--- src/rtl/i2c_seq_pkg.sv ---
// Shared constants and types for the I2C transfer sequencer: core register map,
// command codes, CMDR status bits and the sequencer's state/status enums.
package i2c_seq_pkg;

    localparam logic [1:0] REG_CSR  = 2'd0;
    localparam logic [1:0] REG_DPR  = 2'd1;
    localparam logic [1:0] REG_CMDR = 2'd2;
    localparam logic [1:0] REG_FSMR = 2'd3;

    localparam logic [7:0] CMD_WAIT     = 8'h00;
    localparam logic [7:0] CMD_WRITE    = 8'h01;
    localparam logic [7:0] CMD_READ_ACK = 8'h02;
    localparam logic [7:0] CMD_READ_NAK = 8'h03;
    localparam logic [7:0] CMD_START    = 8'h04;
    localparam logic [7:0] CMD_STOP     = 8'h05;
    localparam logic [7:0] CMD_SET_BUS  = 8'h06;

    localparam logic [7:0] CSR_ENABLE  = 8'hC0;
    localparam logic [7:0] CSR_DISABLE = 8'h00;

    localparam int CMDR_DON = 7;
    localparam int CMDR_NAK = 6;
    localparam int CMDR_AL  = 5;
    localparam int CMDR_ERR = 4;

    typedef enum logic [2:0] {
        STAT_OK       = 3'd0,
        STAT_NAK      = 3'd1,
        STAT_ARB_LOST = 3'd2,
        STAT_ERR      = 3'd3,
        STAT_TIMEOUT  = 3'd4
    } status_e;

    typedef enum logic [3:0] {
        ST_INIT,
        ST_IDLE,
        ST_SETBUS,
        ST_START,
        ST_ADDR,
        ST_WDATA,
        ST_RDATA,
        ST_STOP,
        ST_RESP,
        ST_RECOVER
    } state_e;

    // Sub-steps inside one top state: optional register write, command write,
    // done wait (IRQ and/or CMDR poll), and the read-data fetch.
    typedef enum logic [2:0] {
        SP_REG,
        SP_CMD,
        SP_IRQ,
        SP_POLL,
        SP_RDDPR
    } step_e;

    function automatic logic cmdr_done(input logic [7:0] cmdr);
        return cmdr[CMDR_DON] | cmdr[CMDR_NAK] | cmdr[CMDR_AL] | cmdr[CMDR_ERR];
    endfunction

endpackage

--- src/rtl/wb_single_access.sv ---
// Single-beat Wishbone master engine: one registered access per start request,
// held until ack, with a mandatory idle cycle between accesses.
module wb_single_access #(
    parameter int ADDR_WIDTH = 2,
    parameter int DATA_WIDTH = 8
) (
    input  logic                  clk_i,
    input  logic                  rst_i,
    input  logic                  start,
    input  logic                  we,
    input  logic [ADDR_WIDTH-1:0] adr,
    input  logic [DATA_WIDTH-1:0] wdata,
    output logic                  busy,
    output logic                  done,
    output logic [DATA_WIDTH-1:0] rdata,
    output logic                  cyc_o,
    output logic                  stb_o,
    output logic                  we_o,
    output logic [ADDR_WIDTH-1:0] adr_o,
    output logic [DATA_WIDTH-1:0] dat_o,
    input  logic                  ack_i,
    input  logic [DATA_WIDTH-1:0] dat_i
);

    assign busy = cyc_o;

    // NOTE: state is updated with non-blocking assignments so every register
    // samples pre-edge values; blocking here would create order-dependent races.
    always_ff @(posedge clk_i or posedge rst_i) begin
        if (rst_i) begin
            cyc_o <= 1'b0;
            stb_o <= 1'b0;
            we_o  <= 1'b0;
            adr_o <= '0;
            dat_o <= '0;
            rdata <= '0;
            done  <= 1'b0;
        end else begin
            done <= 1'b0;
            if (cyc_o) begin
                if (ack_i) begin
                    cyc_o <= 1'b0;
                    stb_o <= 1'b0;
                    we_o  <= 1'b0;
                    rdata <= dat_i;
                    done  <= 1'b1;
                end
            end else if (start && !done) begin
                // The done cycle always has cyc_o low, guaranteeing the idle gap.
                cyc_o <= 1'b1;
                stb_o <= 1'b1;
                we_o  <= we;
                adr_o <= adr;
                dat_o <= wdata;
            end
        end
    end

endmodule

--- src/rtl/i2c_xfer_sequencer.sv ---
// Turns single-byte I2C read/write requests into the full command sequence for
// the multi-bus I2C master core and reports data plus completion status.
module i2c_xfer_sequencer
    import i2c_seq_pkg::*;
#(
    parameter int ADDR_WIDTH     = 2,
    parameter int DATA_WIDTH     = 8,
    parameter int USE_IRQ        = 1,
    parameter int TIMEOUT_CYCLES = 4096
) (
    input  logic                  clk_i,
    input  logic                  rst_i,
    input  logic                  irq_i,
    output logic                  cyc_o,
    output logic                  stb_o,
    output logic                  we_o,
    output logic [ADDR_WIDTH-1:0] adr_o,
    output logic [DATA_WIDTH-1:0] dat_o,
    input  logic                  ack_i,
    input  logic [DATA_WIDTH-1:0] dat_i,
    input  logic                  req_valid_i,
    output logic                  req_ready_o,
    input  logic                  req_rd_i,
    input  logic [3:0]            req_bus_i,
    input  logic [6:0]            req_addr_i,
    input  logic [7:0]            req_data_i,
    output logic                  rsp_valid_o,
    output logic [7:0]            rsp_data_o,
    output logic [2:0]            rsp_status_o
);

    localparam logic [15:0] TMO_LAST = 16'(TIMEOUT_CYCLES - 1);

    state_e  state, state_next;
    step_e   step, step_next;
    status_e status_q, status_next;

    logic [15:0] timer;
    logic [3:0]  cur_bus;
    logic        cur_valid;
    logic        req_rd_q;
    logic [3:0]  req_bus_q;
    logic [6:0]  req_addr_q;
    logic [7:0]  req_data_q;
    logic [7:0]  rsp_data_q;
    logic        recover_q;

    logic                  acc_start, acc_we, acc_busy, acc_done;
    logic [ADDR_WIDTH-1:0] acc_adr;
    logic [DATA_WIDTH-1:0] acc_wdata, acc_rdata;
    logic [7:0]            reg_byte, cmd_byte, cmdr;

    logic capture, timer_clr, bus_update, bus_invalidate, load_rdata;
    logic set_status, set_recover, clr_recover, timeout;

    wb_single_access #(
        .ADDR_WIDTH(ADDR_WIDTH),
        .DATA_WIDTH(DATA_WIDTH)
    ) u_wb (
        .clk_i (clk_i),
        .rst_i (rst_i),
        .start (acc_start),
        .we    (acc_we),
        .adr   (acc_adr),
        .wdata (acc_wdata),
        .busy  (acc_busy),
        .done  (acc_done),
        .rdata (acc_rdata),
        .cyc_o (cyc_o),
        .stb_o (stb_o),
        .we_o  (we_o),
        .adr_o (adr_o),
        .dat_o (dat_o),
        .ack_i (ack_i),
        .dat_i (dat_i)
    );

    assign cmdr    = acc_rdata[7:0];
    assign timeout = (timer >= TMO_LAST);

    always_comb begin
        reg_byte = 8'h00;
        cmd_byte = CMD_WAIT;
        case (state)
            ST_INIT:    reg_byte = CSR_ENABLE;
            ST_RECOVER: reg_byte = CSR_DISABLE;
            ST_SETBUS:  begin reg_byte = {4'h0, req_bus_q};     cmd_byte = CMD_SET_BUS;  end
            ST_START:   cmd_byte = CMD_START;
            ST_ADDR:    begin reg_byte = {req_addr_q, req_rd_q}; cmd_byte = CMD_WRITE;    end
            ST_WDATA:   begin reg_byte = req_data_q;            cmd_byte = CMD_WRITE;    end
            ST_RDATA:   cmd_byte = CMD_READ_NAK;
            ST_STOP:    cmd_byte = CMD_STOP;
            default:    ;
        endcase
    end

    // NOTE: every output of this block gets a default first, so no path can
    // leave a signal unassigned and infer a latch.
    always_comb begin
        state_next     = state;
        step_next      = step;
        status_next    = status_q;
        acc_start      = 1'b0;
        acc_we         = 1'b1;
        acc_adr        = ADDR_WIDTH'(REG_CMDR);
        acc_wdata      = DATA_WIDTH'(cmd_byte);
        capture        = 1'b0;
        timer_clr      = 1'b0;
        bus_update     = 1'b0;
        bus_invalidate = 1'b0;
        load_rdata     = 1'b0;
        set_status     = 1'b0;
        set_recover    = 1'b0;
        clr_recover    = 1'b0;
        req_ready_o    = 1'b0;
        rsp_valid_o    = 1'b0;

        case (step)
            SP_REG: begin
                acc_adr   = (state == ST_INIT || state == ST_RECOVER) ?
                            ADDR_WIDTH'(REG_CSR) : ADDR_WIDTH'(REG_DPR);
                acc_wdata = DATA_WIDTH'(reg_byte);
            end
            SP_POLL:  acc_we = 1'b0;
            SP_RDDPR: begin acc_we = 1'b0; acc_adr = ADDR_WIDTH'(REG_DPR); end
            default:  ;
        endcase

        case (state)
            ST_IDLE: begin
                req_ready_o = 1'b1;
                if (req_valid_i) begin
                    capture     = 1'b1;
                    set_status  = 1'b1;
                    status_next = STAT_OK;
                    if (cur_valid && req_bus_i == cur_bus) begin
                        state_next = ST_START;
                        step_next  = SP_CMD;
                    end else begin
                        state_next = ST_SETBUS;
                        step_next  = SP_REG;
                    end
                end
            end
            ST_RESP: begin
                rsp_valid_o = 1'b1;
                if (recover_q) begin
                    clr_recover = 1'b1;
                    state_next  = ST_RECOVER;
                    step_next   = SP_REG;
                end else begin
                    state_next = ST_IDLE;
                end
            end
            default: begin
                case (step)
                    SP_REG: begin
                        acc_start = !acc_busy && !acc_done;
                        if (acc_done) begin
                            if (state == ST_INIT) begin
                                state_next = ST_IDLE;
                            end else if (state == ST_RECOVER) begin
                                state_next = ST_INIT;
                            end else begin
                                step_next = SP_CMD;
                            end
                        end
                    end
                    SP_CMD: begin
                        acc_start = !acc_busy && !acc_done;
                        if (acc_done) begin
                            timer_clr = 1'b1;
                            step_next = (USE_IRQ != 0) ? SP_IRQ : SP_POLL;
                        end
                    end
                    SP_IRQ: begin
                        if (timeout) begin
                            set_status  = 1'b1;
                            status_next = STAT_TIMEOUT;
                            set_recover = 1'b1;
                            state_next  = ST_RESP;
                        end else if (irq_i) begin
                            step_next = SP_POLL;
                        end
                    end
                    SP_POLL: begin
                        if (acc_done) begin
                            if (cmdr[CMDR_ERR]) begin
                                set_status  = 1'b1;
                                status_next = STAT_ERR;
                                state_next  = ST_RESP;
                            end else if (cmdr[CMDR_AL]) begin
                                set_status     = 1'b1;
                                status_next    = STAT_ARB_LOST;
                                bus_invalidate = 1'b1;
                                state_next     = ST_RESP;
                            end else if (cmdr[CMDR_NAK] && (state == ST_ADDR || state == ST_WDATA)) begin
                                set_status  = 1'b1;
                                status_next = STAT_NAK;
                                state_next  = ST_STOP;
                                step_next   = SP_CMD;
                            end else if (cmdr_done(cmdr)) begin
                                case (state)
                                    ST_SETBUS: begin
                                        bus_update = 1'b1;
                                        state_next = ST_START;
                                        step_next  = SP_CMD;
                                    end
                                    ST_START: begin
                                        state_next = ST_ADDR;
                                        step_next  = SP_REG;
                                    end
                                    ST_ADDR: begin
                                        state_next = req_rd_q ? ST_RDATA : ST_WDATA;
                                        step_next  = req_rd_q ? SP_CMD : SP_REG;
                                    end
                                    ST_WDATA: begin
                                        state_next = ST_STOP;
                                        step_next  = SP_CMD;
                                    end
                                    ST_RDATA: step_next  = SP_RDDPR;
                                    default:  state_next = ST_RESP;
                                endcase
                            end else begin
                                step_next = (USE_IRQ != 0) ? SP_IRQ : SP_POLL;
                            end
                        end else if (!acc_busy && timeout) begin
                            set_status  = 1'b1;
                            status_next = STAT_TIMEOUT;
                            set_recover = 1'b1;
                            state_next  = ST_RESP;
                        end else begin
                            acc_start = !acc_busy;
                        end
                    end
                    SP_RDDPR: begin
                        acc_start = !acc_busy && !acc_done;
                        if (acc_done) begin
                            load_rdata = 1'b1;
                            state_next = ST_STOP;
                            step_next  = SP_CMD;
                        end
                    end
                    default: step_next = SP_REG;
                endcase
            end
        endcase
    end

    always_ff @(posedge clk_i or posedge rst_i) begin
        if (rst_i) begin
            state      <= ST_INIT;
            step       <= SP_REG;
            status_q   <= STAT_OK;
            timer      <= '0;
            cur_bus    <= '0;
            cur_valid  <= 1'b0;
            req_rd_q   <= 1'b0;
            req_bus_q  <= '0;
            req_addr_q <= '0;
            req_data_q <= '0;
            rsp_data_q <= '0;
            recover_q  <= 1'b0;
        end else begin
            state <= state_next;
            step  <= step_next;

            if (timer_clr) begin
                timer <= '0;
            end else if ((step == SP_IRQ || step == SP_POLL) && timer != 16'hFFFF) begin
                timer <= timer + 16'd1;
            end

            if (state == ST_INIT || bus_invalidate) begin
                cur_valid <= 1'b0;
            end else if (bus_update) begin
                cur_valid <= 1'b1;
                cur_bus   <= req_bus_q;
            end

            if (capture) begin
                req_rd_q   <= req_rd_i;
                req_bus_q  <= req_bus_i;
                req_addr_q <= req_addr_i;
                req_data_q <= req_data_i;
                rsp_data_q <= 8'h00;
            end
            if (load_rdata) rsp_data_q <= cmdr;
            if (set_status) status_q <= status_next;

            if (set_recover) begin
                recover_q <= 1'b1;
            end else if (clr_recover) begin
                recover_q <= 1'b0;
            end
        end
    end

    assign rsp_data_o   = rsp_data_q;
    assign rsp_status_o = status_q;

endmodule

--- config.mk ---
export PLATFORM = ihp-sg13g2
export DESIGN_NAME = i2c_xfer_sequencer
export DESIGN_NICKNAME = d
export VERILOG_FILES = /design/src/rtl/i2c_seq_pkg.sv /design/src/rtl/wb_single_access.sv /design/src/rtl/i2c_xfer_sequencer.sv
export SDC_FILE = /design/constraint.sdc
export NUM_CORES = 1
export LEC_CHECK = 0
export BUFFER_PORTS_ARGS = -buffer_cell sg13g2_buf_2
export CAP_MARGIN = 20
export CORE_UTILIZATION = 50
export CTS_CLUSTER_DIAMETER = 50
export DETAILED_ROUTE_END_ITERATION = 7
export GPL_ROUTABILITY_DRIVEN = 0
export PLACE_DENSITY = 0.74
export SLEW_MARGIN = 20
export SYNTH_ARGS = -nofsm -noshare
export SYNTH_HDL_FRONTEND = slang
export SYNTH_HIERARCHICAL = 1
export SYNTH_SLANG_ARGS = --single-unit
--- constraint.sdc ---
create_clock -name clk_i -period 3.6 [get_ports clk_i]
set_input_delay 0.72 -clock clk_i [delete_from_list [all_inputs] [get_ports clk_i]]
set_output_delay 0.72 -clock clk_i [all_outputs]
set_load 0.005 [all_outputs]
==> results of run 1 <==
==> area by class of cell <==
cell class	count	area, µm²
Fill cell	781	6340
Sequential cell	82	4017
Multi-Input combinational cell	308	3475
Timing Repair Buffer	96	802.0
Clock buffer	17	391.9
Inverter	20	110.7
Clock inverter	14	76.20
==> how the worst min path moves through the flow <==
stage          slack (ps)           from  cells after the start            end
3_5_place_dp          280  u_wb/rdata[0]                      2  rsp_data_o[0]
4_1_cts               290  u_wb/rdata[0]                      2  rsp_data_o[0]
3_3_place_gp          280  u_wb/rdata[2]                      2  rsp_data_o[2]
6_report              290  u_wb/rdata[0]                      2  rsp_data_o[0]
2_1_floorplan         260  u_wb/rdata[0]                      2  rsp_data_o[0]
5_1_grt               310  u_wb/rdata[0]                      2  rsp_data_o[0]
==> per-stage QoR <==
stage	power [W]	setup WS [ps]
6_report	0.003362	1660
5_1_grt	0.003550	1511
4_1_cts	0.003380	1635
3_5_place_dp	0.002787	1848
3_3_place_gp	0.002758	1879
2_1_floorplan	0.002588	1620
==> flip-flops by register name (all words and copies together), names as in the netlist, 3 cells and up <==
| register | flops |
|---|---|
| cur_bus | 4 |
| req_addr_q | 7 |
| req_bus_q | 4 |
| req_data_q | 8 |
| rsp_data_o | 8 |
| rsp_status_o | 3 |
| state | 4 |
| step | 3 |
| timer | 16 |
| u_wb/dat_o | 8 |
| u_wb/rdata | 8 |
==> worst max-delay path: cells and delay by family, from the launching register on <==
family | cells | cell delay [ps]
buf+inv | 2 | 230
flops | 1 | 260
simple gates | 2 | 390
==> Yosys cell counts, drive strengths merged <==
master,number
or2,4
nor2b,9
nand2,34
dfrbpq,82
nor4,7
inv,20
o21ai,34
or3,6
a22oi,7
buf,21
a21oi,19
nand3b,6
nand4,11
and4,1
a21o,3
nor3,14
or4,1
a221oi,3
xor2,11
xnor2,5
mux2,58
nand3,11
and2,6
and3,3
nor2,42
nand2b,13
==> layer usage <==
layer,routed length (µm),track usage (%),vias to the layer above
Metal1,-,-,1768
Metal5,0,0,-
Metal2,7483,19.44,1501
Metal3,5994,11.68,84
Metal4,480,0.3484,0
==> cell families after synthesis <==
family	Yosys count	share of synthesized area, %
AO/OA/AOI/OAI	66	8.102
AND/OR/NAND/NOR	168	19.41
XOR/XNOR	16	2.922
buffers and inverters	41	5.731
multiplexers	58	13.29
flip-flops	82	50.55
==> power by group through the flow <==
| stage | Clock [W] | Sequential (W) | Combinational [W] |
|---|---|---|---|
| 2_1_floorplan | 0 | 0.00175 | 0.000837 |
| 3_3_place_gp | 0 | 0.00180 | 0.000960 |
| 3_5_place_dp | 0 | 0.00180 | 0.000985 |
| 4_1_cts | 0.000599 | 0.00179 | 0.000990 |
| 5_1_grt | 0.000639 | 0.00182 | 0.00109 |
| 6_report | 0.000587 | 0.00179 | 0.000987 |
==> key figures, run 1 <==
Run status
  – Status: finished with violations
  – Failing checks: max-fanout violations

Floorplan
  – DIE WIDTH: between 150 and 200 µm
  – # rows: 32
  – Top Ports: between 50 and 60
  – Die H: 161.1 µm
  – Full die area: roughly 0.026 mm²
  – # Taps: 0
  – Core ar.: approximately 0.015 mm²
  – Initial core utilization: a little over half

Yosys
  – Cell taking the most area after synthesis: dfrbpq_1
  – Avg Synthesized Cell Area: 18.44 µm²
  – Cell variety after synth: 40
  – Net Count, Synth: 464
  – Seq cells post-synth: 82
  – Syn Inst Count: 431
  – Post-synth top area share: about half
  – Synth warnings: 4
  – Largest cells by area after synthesis: dfrbpq_1 (51%), mux2_1 (13%), o21ai_1 (3.9%), nor2_1 (3.7%), nand2_1 (3.0%)
  – Sequential area share after synthesis: around 50%
  – Syn Std Cell Area: 0.007947 mm²

Route
  – Number of DRC markers in iteration 0: 132
  – DR vias/cell: 6.244
  – DRT Pass-1 Iters: 4
  – Routed wire per std cell: 25.99 µm
  – Post-Route WL: 13960 µm
  – DRC violations left: 0
  – Via count: ~3400
  – Routed Antenna Nets: 0

Critical path
  – FF-to-FF End: u_wb/dat_o[0]
  – Worst Setup EP: rsp_valid_o
  – Worst-path cell chain: nor2_1 > nand2b_1 > inv_1 > buf_2
  – R2r setup slk: between 1500 and 2000 ps
  – Critical Path Max Stage Delay: between 200 and 300 ps
  – CP arrival: 1220 ps
  – Crit path max fanout: 8
  – Crit end category: output pin
  – Crit path from: state[2]
  – CP Class: reg2out
  – CP max-delay cell: dfrbpq_1
  – Worst-case reg-to-reg path depth: 9
  – Crit Reg-Reg Startpoint: timer[12]
  – Worst path required time: between 2000 and 3000 ps
  – Startpoint Class: flop

Layout
  – Most frequent cells in the layout: dfrbpq_1 (82), buf_2 (58), mux2_1 (56), nor2_1 (40), buf_1 (38)
  – Fin util: 58.33%
  – Fin area: slightly below 0.009 mm²
  – Final Instance Count excl. Fillers: 537
  – Fraction of layout cells with a size suffix above 1: ~17%
  – ANT cells: 0
  – Layout Nets: between 500 and 600
  – Commonest non-fill, non-tap cell in the layout: dfrbpq_1
  – Area delta synth->final: 11.64%

Place
  – Detail Placement HPWL: approximately 11000 µm
  – Placed insts: 506
  – Area after DPL: 0.008404 mm²
  – IO buf count: between 50 and 60

Global route
  – First-pass GRT wire length: about 23000 µm
  – Congestion Overflow GR: 0
  – Initial antenna violation count: 0
  – Largest net degree at the start of global routing: 17
  – GRT Util Overall: under 10%
  – Number of global-route vias before repair: approximately 3500

Power and ir drop
  – Gate power share: a little under 30%
  – P_int: roughly 0.0025 W
  – Sw power: 0.0008702 W
  – Sw frac: around a quarter
  – Peak VDD IR: roughly 4.5 mV
  – Pleak: roughly 450 nW
  – Clock share of power: 17.5%
  – PwrDens: approximately 380 mW/mm²
  – Part of the power in registers: 53.2%

STA
  – Max frequency: between 0.5 and 0.6 GHz
  – Max-fanout violation count: 1
  – Final Cycle Share: a little over half
  – Final hold vios: 0
  – Clk_skew: about 6.5 ps
  – Fin Hold WS: approximately 300 ps
  – RSZ-0062 raised after global routing: false
  – Final setup fails: 0
  – Fin. max-slew vios: 0
  – Setup TNS: 0 ps
  – Final critical-path required period: slightly below 2000 ps
  – Relative slew slack: just under 90%
  – Slew @ Worst Pin: ~330 ps

CTS
  – Postcts setup bufs: 0
  – CTS tree: done
  – CTS max path bufs: 2
  – CTS H-tree depth: 4
  – Clock transition at path regs: 30 ps
  – Sink Count: roughly 80
  – Clock root buffer: buf_4
  – CTS resizes: 0
  – Clock latency on the worst-skew pair: roughly 340 ps
  – CTS Buf Count: 17
  – CTS Hold Buffers Added: 0

Worst hold path
  – HP Class: reg2reg

Flow run
  – Max-cap violations: 0
Note: power is estimated with default switching activity, not from simulation.
==> run 2: changes to the inputs <==
==> constraint.sdc (replaced) <==
create_clock -name clk_i -period 1.8 [get_ports clk_i]
set_input_delay 0.36 -clock clk_i [delete_from_list [all_inputs] [get_ports clk_i]]
set_output_delay 0.36 -clock clk_i [all_outputs]
set_load 0.005 [all_outputs]
==> run 2 against run 1 <==
Effect of this change:
- the flow still finishes with violations (max-fanout violations)
- via count grew 1.2%
- hold slack worse by 82 ps
- sequential cell count stayed put
- register-to-register slack worse by 1700 ps
- clock skew about the same
- sequential share of layout area down 0.36 points
- largest cell class unchanged
==> key figures, run 2 (synthesized netlist as in run 1, its figures left out) <==
Layout
  – Area delta synth->final: 12.53%
  – ANT cells: 0
  – Layout Nets: about 560
  – Fill count: roughly 770
  – Max reg flops: 16
  – Fraction of layout cells with a size suffix above 1: a little under a fifth
  – Biggest register: timer
  – Most frequent cells in the layout: dfrbpq_1 (82), buf_2 (63), mux2_1 (56), nor2_1 (40), buf_1 (36)
  – Commonest non-fill, non-tap cell in the layout: dfrbpq_1

Run status
  – Failing checks: max-fanout violations
  – Status: finished with violations

STA
  – Final setup fails: 0
  – RSZ-0062 raised after global routing: false
  – Max frequency: between 0.6 and 0.7 GHz
  – Relative slew slack: roughly 83%
  – Fin. max-slew vios: 0
  – Worst setup margin: 154.2 ps
  – Setup TNS: 0 ps
  – Final hold vios: 0
  – Slew @ Worst Pin: roughly 430 ps
  – Final critical-path required period: around 1600 ps
  – Final Cycle Share: 91.43%
  – Clk_skew: about 7 ps
  – Max-fanout violation count: 1

Floorplan
  – Top Ports: between 50 and 60
  – DIE WIDTH: between 150 and 200 µm
  – # rows: 32
  – Core ar.: around 0.015 mm²
  – Initial core utilization: between 50% and 60%
  – # Taps: 0
  – Die H: about 160 µm
  – Full die area: roughly 0.026 mm²

Critical path
  – Worst path required time: slightly above 2000 ps
  – R2r setup slk: 150 ps
  – CP Class: reg2reg
  – Worst-case reg-to-reg path depth: 9
  – Crit path from: timer[12]
  – Startpoint Class: flop
  – Crit path max fanout: 8
  – FF-to-FF End: u_wb/dat_o[0]
  – CP arrival: around 1900 ps
  – Worst Setup EP: u_wb/dat_o[0]
  – Crit end category: flop
  – Crit Reg-Reg Startpoint: timer[12]

Global route
  – GRT Util Overall: 7.636%
  – Largest net degree at the start of global routing: 17
  – Congestion Overflow GR: 0
  – Number of global-route vias before repair: 3503
  – Initial antenna violation count: 0
  – First-pass GRT wire length: between 20000 and 25000 µm

CTS
  – CTS Buf Count: 17
  – Clock latency on the worst-skew pair: between 300 and 400 ps
  – CTS Hold Buffers Added: 0
  – CTS H-tree depth: 4
  – Sink Count: 82
  – Postcts setup bufs: 0
  – Clock root buffer: buf_4
  – CTS tree: done
  – Clock transition at path regs: roughly 30 ps
  – CTS max path bufs: 2
  – CTS resizes: 0

Power and ir drop
  – PwrDens: approximately 750 mW/mm²
  – Peak VDD IR: about 11 mV
  – Power, Total: ~0.0068 W
  – Pleak: approximately 450 nW

Route
  – Post-Route WL: around 14000 µm
  – DRT Pass-1 Iters: 4
  – Number of DRC markers in iteration 0: 234
  – DR vias/cell: approximately 6.3
  – Via count: approximately 3400
  – Routed Antenna Nets: 0
  – Routed wire per std cell: between 20 and 30 µm
  – DRC violations left: 0

Flow run
  – Max-cap violations: 0

Place
  – Place WS: 133.7 ps
  – Detail Placement HPWL: approximately 11000 µm
  – IO buf count: slightly below 60

Worst hold path
  – HP Class: in2reg
run 2: metal layers:
metal	share of wire (%)	wire (µm)	vias up	track usage [%]
Metal1	-	-	1774	-
Metal2	54	7679	1517	19.93
Metal3	43	6110	99	11.58
Metal4	3.1	445	2	0
Metal5	0.12	17	-	0
run 2: worst min path at each step:
stage                              from            end  slack [ps]  cells after the start
after global placement    u_wb/rdata[2]  rsp_data_o[2]         280                      2
after floorplan           u_wb/rdata[0]  rsp_data_o[0]         260                      2
after CTS                 req_addr_i[6]  req_addr_q[6]         200                      2
final                     req_data_i[3]  req_data_q[3]         210                      2
after global routing      req_data_i[3]  req_data_q[3]         170                      2
after detailed placement  rsp_data_o[7]  rsp_data_o[7]         290                      2
run 2: through the flow:
stage / hold WS, ps / utilization (%) / std cells / area (µm²)
finish: 209.7 / 58.79 / 542 / 8943
floorplan: 262.3 / - / 431 / 7947
detailed placement: 288.8 / 55.64 / 511 / 8464
global route: 174.0 / 58.79 / 542 / 8943
global placement: 280.0 / 55.64 / 511 / 8464
CTS: 199.8 / 58.72 / 542 / 8932
run 2: cell type report:
class | instances | area, µm² | share of cell area [%]
clock inverters | 14 | 76.20 | 0.8521
flip-flops and latches | 82 | 4017 | 44.92
repair buffers | 101 | 861.8 | 9.637
multi-input cells | 308 | 3485 | 38.97
inverters | 20 | 110.7 | 1.238
clock buffers | 17 | 391.9 | 4.382
run 2: worst max-delay path, stage by stage, from the launching register on:
cell and delay (ps):
dfrbpq_1 220, nor4_2 200, inv_1 70, a21oi_2 120, a21oi_1 100, nor4_1 120, nor2b_2 160, nor2b_2 170
buf_2 180, mux2_1 190
run 2: power breakdown:
part           switching, W  internal (W)
Sequential         0.000302       0.00328
Combinational      0.000954       0.00103
Clock              0.000486      0.000694
==> run 3: changes to the inputs <==
--- a/config.mk
+++ b/config.mk
@@ -11,7 +11,7 @@
 export CTS_CLUSTER_DIAMETER = 50
 export DETAILED_ROUTE_END_ITERATION = 7
 export GPL_ROUTABILITY_DRIVEN = 0
-export PLACE_DENSITY = 0.74
+export PLACE_DENSITY = 0.73
 export SLEW_MARGIN = 20
 export SYNTH_ARGS = -nofsm -noshare
 export SYNTH_HDL_FRONTEND = slang
==> constraint.sdc (replaced) <==
create_clock -name clk_i -period 2.07 [get_ports clk_i]
set_input_delay 0.414 -clock clk_i [delete_from_list [all_inputs] [get_ports clk_i]]
set_output_delay 0.414 -clock clk_i [all_outputs]
set_load 0.005 [all_outputs]
==> run 3 against run 2 <==
Effect of this change:
- the run still ends with max-fanout violations unresolved
- non-clock buffer count down 4
- highest routed layer unchanged
- first-iteration DRC count shrank 21%
- register-to-register slack gained 160 ps
- sequential power down 13%
- sequential share of layout area rose by 0.31 points
- total power is 13% lower
- routed wire length is 2.7% lower
- via count grew 0.12%
- global-route usage fell by 0.19 points
- critical path depth did not move
- clock-buffer cell count unchanged
==> key figures, run 3 (synthesized netlist as in run 1, its figures left out) <==
Critical path
  – CP max-delay cell: nor4_1
  – Worst Setup EP: u_wb/dat_o[7]
  – CP Class: reg2reg
  – Crit Reg-Reg Startpoint: timer[12]
  – Worst path required time: between 2000 and 2500 ps
  – Worst-path cell chain: nor4_1 > inv_1 > a21oi_2 > a21oi_1 > nor4_1 > nor2b_2 > nor2b_2 > buf_1 > mux2_1
  – Crit end category: flop
  – Worst-case reg-to-reg path depth: 9
  – Critical Path Max Stage Delay: about 230 ps
  – Startpoint Class: flop
  – FF-to-FF End: u_wb/dat_o[7]
  – Crit path max fanout: 8
  – CP arrival: about 2000 ps
  – Crit path from: timer[12]
  – R2r setup slk: about 310 ps

STA
  – Max-fanout violation count: 1
  – Relative slew slack: 84.48%
  – Final Cycle Share: a little under nine tenths
  – Final setup fails: 0
  – Max frequency: roughly 0.57 GHz
  – RSZ-0062 raised after global routing: false
  – Fin. max-slew vios: 0
  – Slew @ Worst Pin: 389.2 ps
  – Final hold vios: 0
  – Final critical-path required period: approximately 1800 ps
  – Clk_skew: between 5 and 6 ps
  – Fin Hold WS: about 270 ps
  – Setup TNS: 0 ps

CTS
  – Clock root buffer: buf_4
  – CTS tree: done
  – CTS Hold Buffers Added: 0
  – Sink Count: ~80
  – CTS H-tree depth: 4
  – Clock transition at path regs: about 30 ps
  – CTS max path bufs: 2
  – CTS Buf Count: 17
  – CTS resizes: 0
  – Postcts setup bufs: 0
  – Clock latency on the worst-skew pair: around 330 ps

Worst hold path
  – WHS Path Cells: 2
  – HP Class: in2reg
  – Start point of the worst min-delay path: dat_i[5]

Flow run
  – Max-cap violations: 0

Layout
  – Commonest non-fill, non-tap cell in the layout: dfrbpq_1
  – Fill count: 801
  – Fin area: just under 0.009 mm²
  – Most frequent cells in the layout: dfrbpq_1 (82), buf_2 (59), mux2_1 (56), nor2_1 (40), buf_1 (38)
  – Final Instance Count excl. Fillers: 538
  – Area delta synth->final: 11.76%
  – Area occupied by registers: around 0.004 mm²
  – Area of the multi-input gates: around 0.0035 mm²
  – Biggest register: timer
  – Max reg flops: 16
  – Fraction of layout cells with a size suffix above 1: between 15 and 20%
  – ANT cells: 0
  – Layout Nets: between 500 and 600

Place
  – IO buf count: between 50 and 60
  – Area after DPL: 0.008413 mm²
  – Detail Placement HPWL: around 11000 µm
  – Placed insts: between 500 and 600

Global route
  – Number of global-route vias before repair: between 3000 and 4000
  – Largest net degree at the start of global routing: 17
  – Congestion Overflow GR: 0
  – First-pass GRT wire length: approximately 22000 µm
  – Initial antenna violation count: 0
  – GRT Util Overall: around 7.4%

Route
  – Number of DRC markers in iteration 0: 186
  – Post-Route WL: roughly 14000 µm
  – DRT Pass-1 Iters: 4
  – Routed Antenna Nets: 0
  – DRC violations left: 0
  – DR vias/cell: approximately 6.3
  – Routed wire per std cell: roughly 26 µm
  – Via count: about 3400

Power and ir drop
  – Peak VDD IR: about 10 mV
  – Power, Total: a little under 0.006 W
  – Pleak: between 400 and 500 nW
  – PwrDens: ~660 mW/mm²

Run status
  – Status: finished with violations
  – Failing checks: max-fanout violations

Floorplan
  – Core ar.: roughly 0.015 mm²
  – Top Ports: 59
  – Die H: roughly 160 µm
  – DIE WIDTH: around 160 µm
  – Full die area: roughly 0.026 mm²
  – # rows: 32
  – Initial core utilization: between 50% and 60%
  – # Taps: 0
[run 3: cell type report]
type / instances / area share [%]
sequential: 82 / 45.23
multi-input combinational: 308 / 39.12
timing repair buffer: 97 / 9.132
clock buffer: 17 / 4.413
inverter: 20 / 1.246
clock inverter: 14 / 0.8580
[run 3: worst max-delay path, delay by kind of cell (launching register included)]
kind | cells | cell delay, ps
and+or+nand+nor | 4 | 700
buffers and inverters | 2 | 310
DFF | 1 | 220
AOI/OAI and AO/OA | 2 | 210
muxes | 1 | 210
[run 3: power by group]
group	switching, W	internal [W]
logic	0.000839	0.000876
registers	0.000255	0.00285
clock network	0.000421	0.000603
[run 3: metrics by stage]
stage                     worst slack, ps  utilization [%]
after detailed placement            323.5            55.31
final                               310.4            58.39
after global routing                150.2            58.39
after global placement              386.6            55.31
after floorplan                     395.5                -
after CTS                           309.2            58.39
[run 3: layer usage]
layer | vias to the layer above | global-route usage, % | routed length [µm]
Metal1 | 1773 | - | -
Metal2 | 1517 | 18.97 | 7335
Metal3 | 101 | 11.65 | 6053
Metal4 | 5 | 0 | 436
Metal5 | - | 0 | 48
[run 3: worst min-delay path by stage]
stage	to	slack [ps]
after floorplan	rsp_data_o[0]	260
after global placement	rsp_data_o[1]	280
after detailed placement	rsp_data_o[1]	290
after CTS	req_addr_q[4]	250
after global routing	req_addr_q[4]	220
final	u_wb/rdata[5]	270
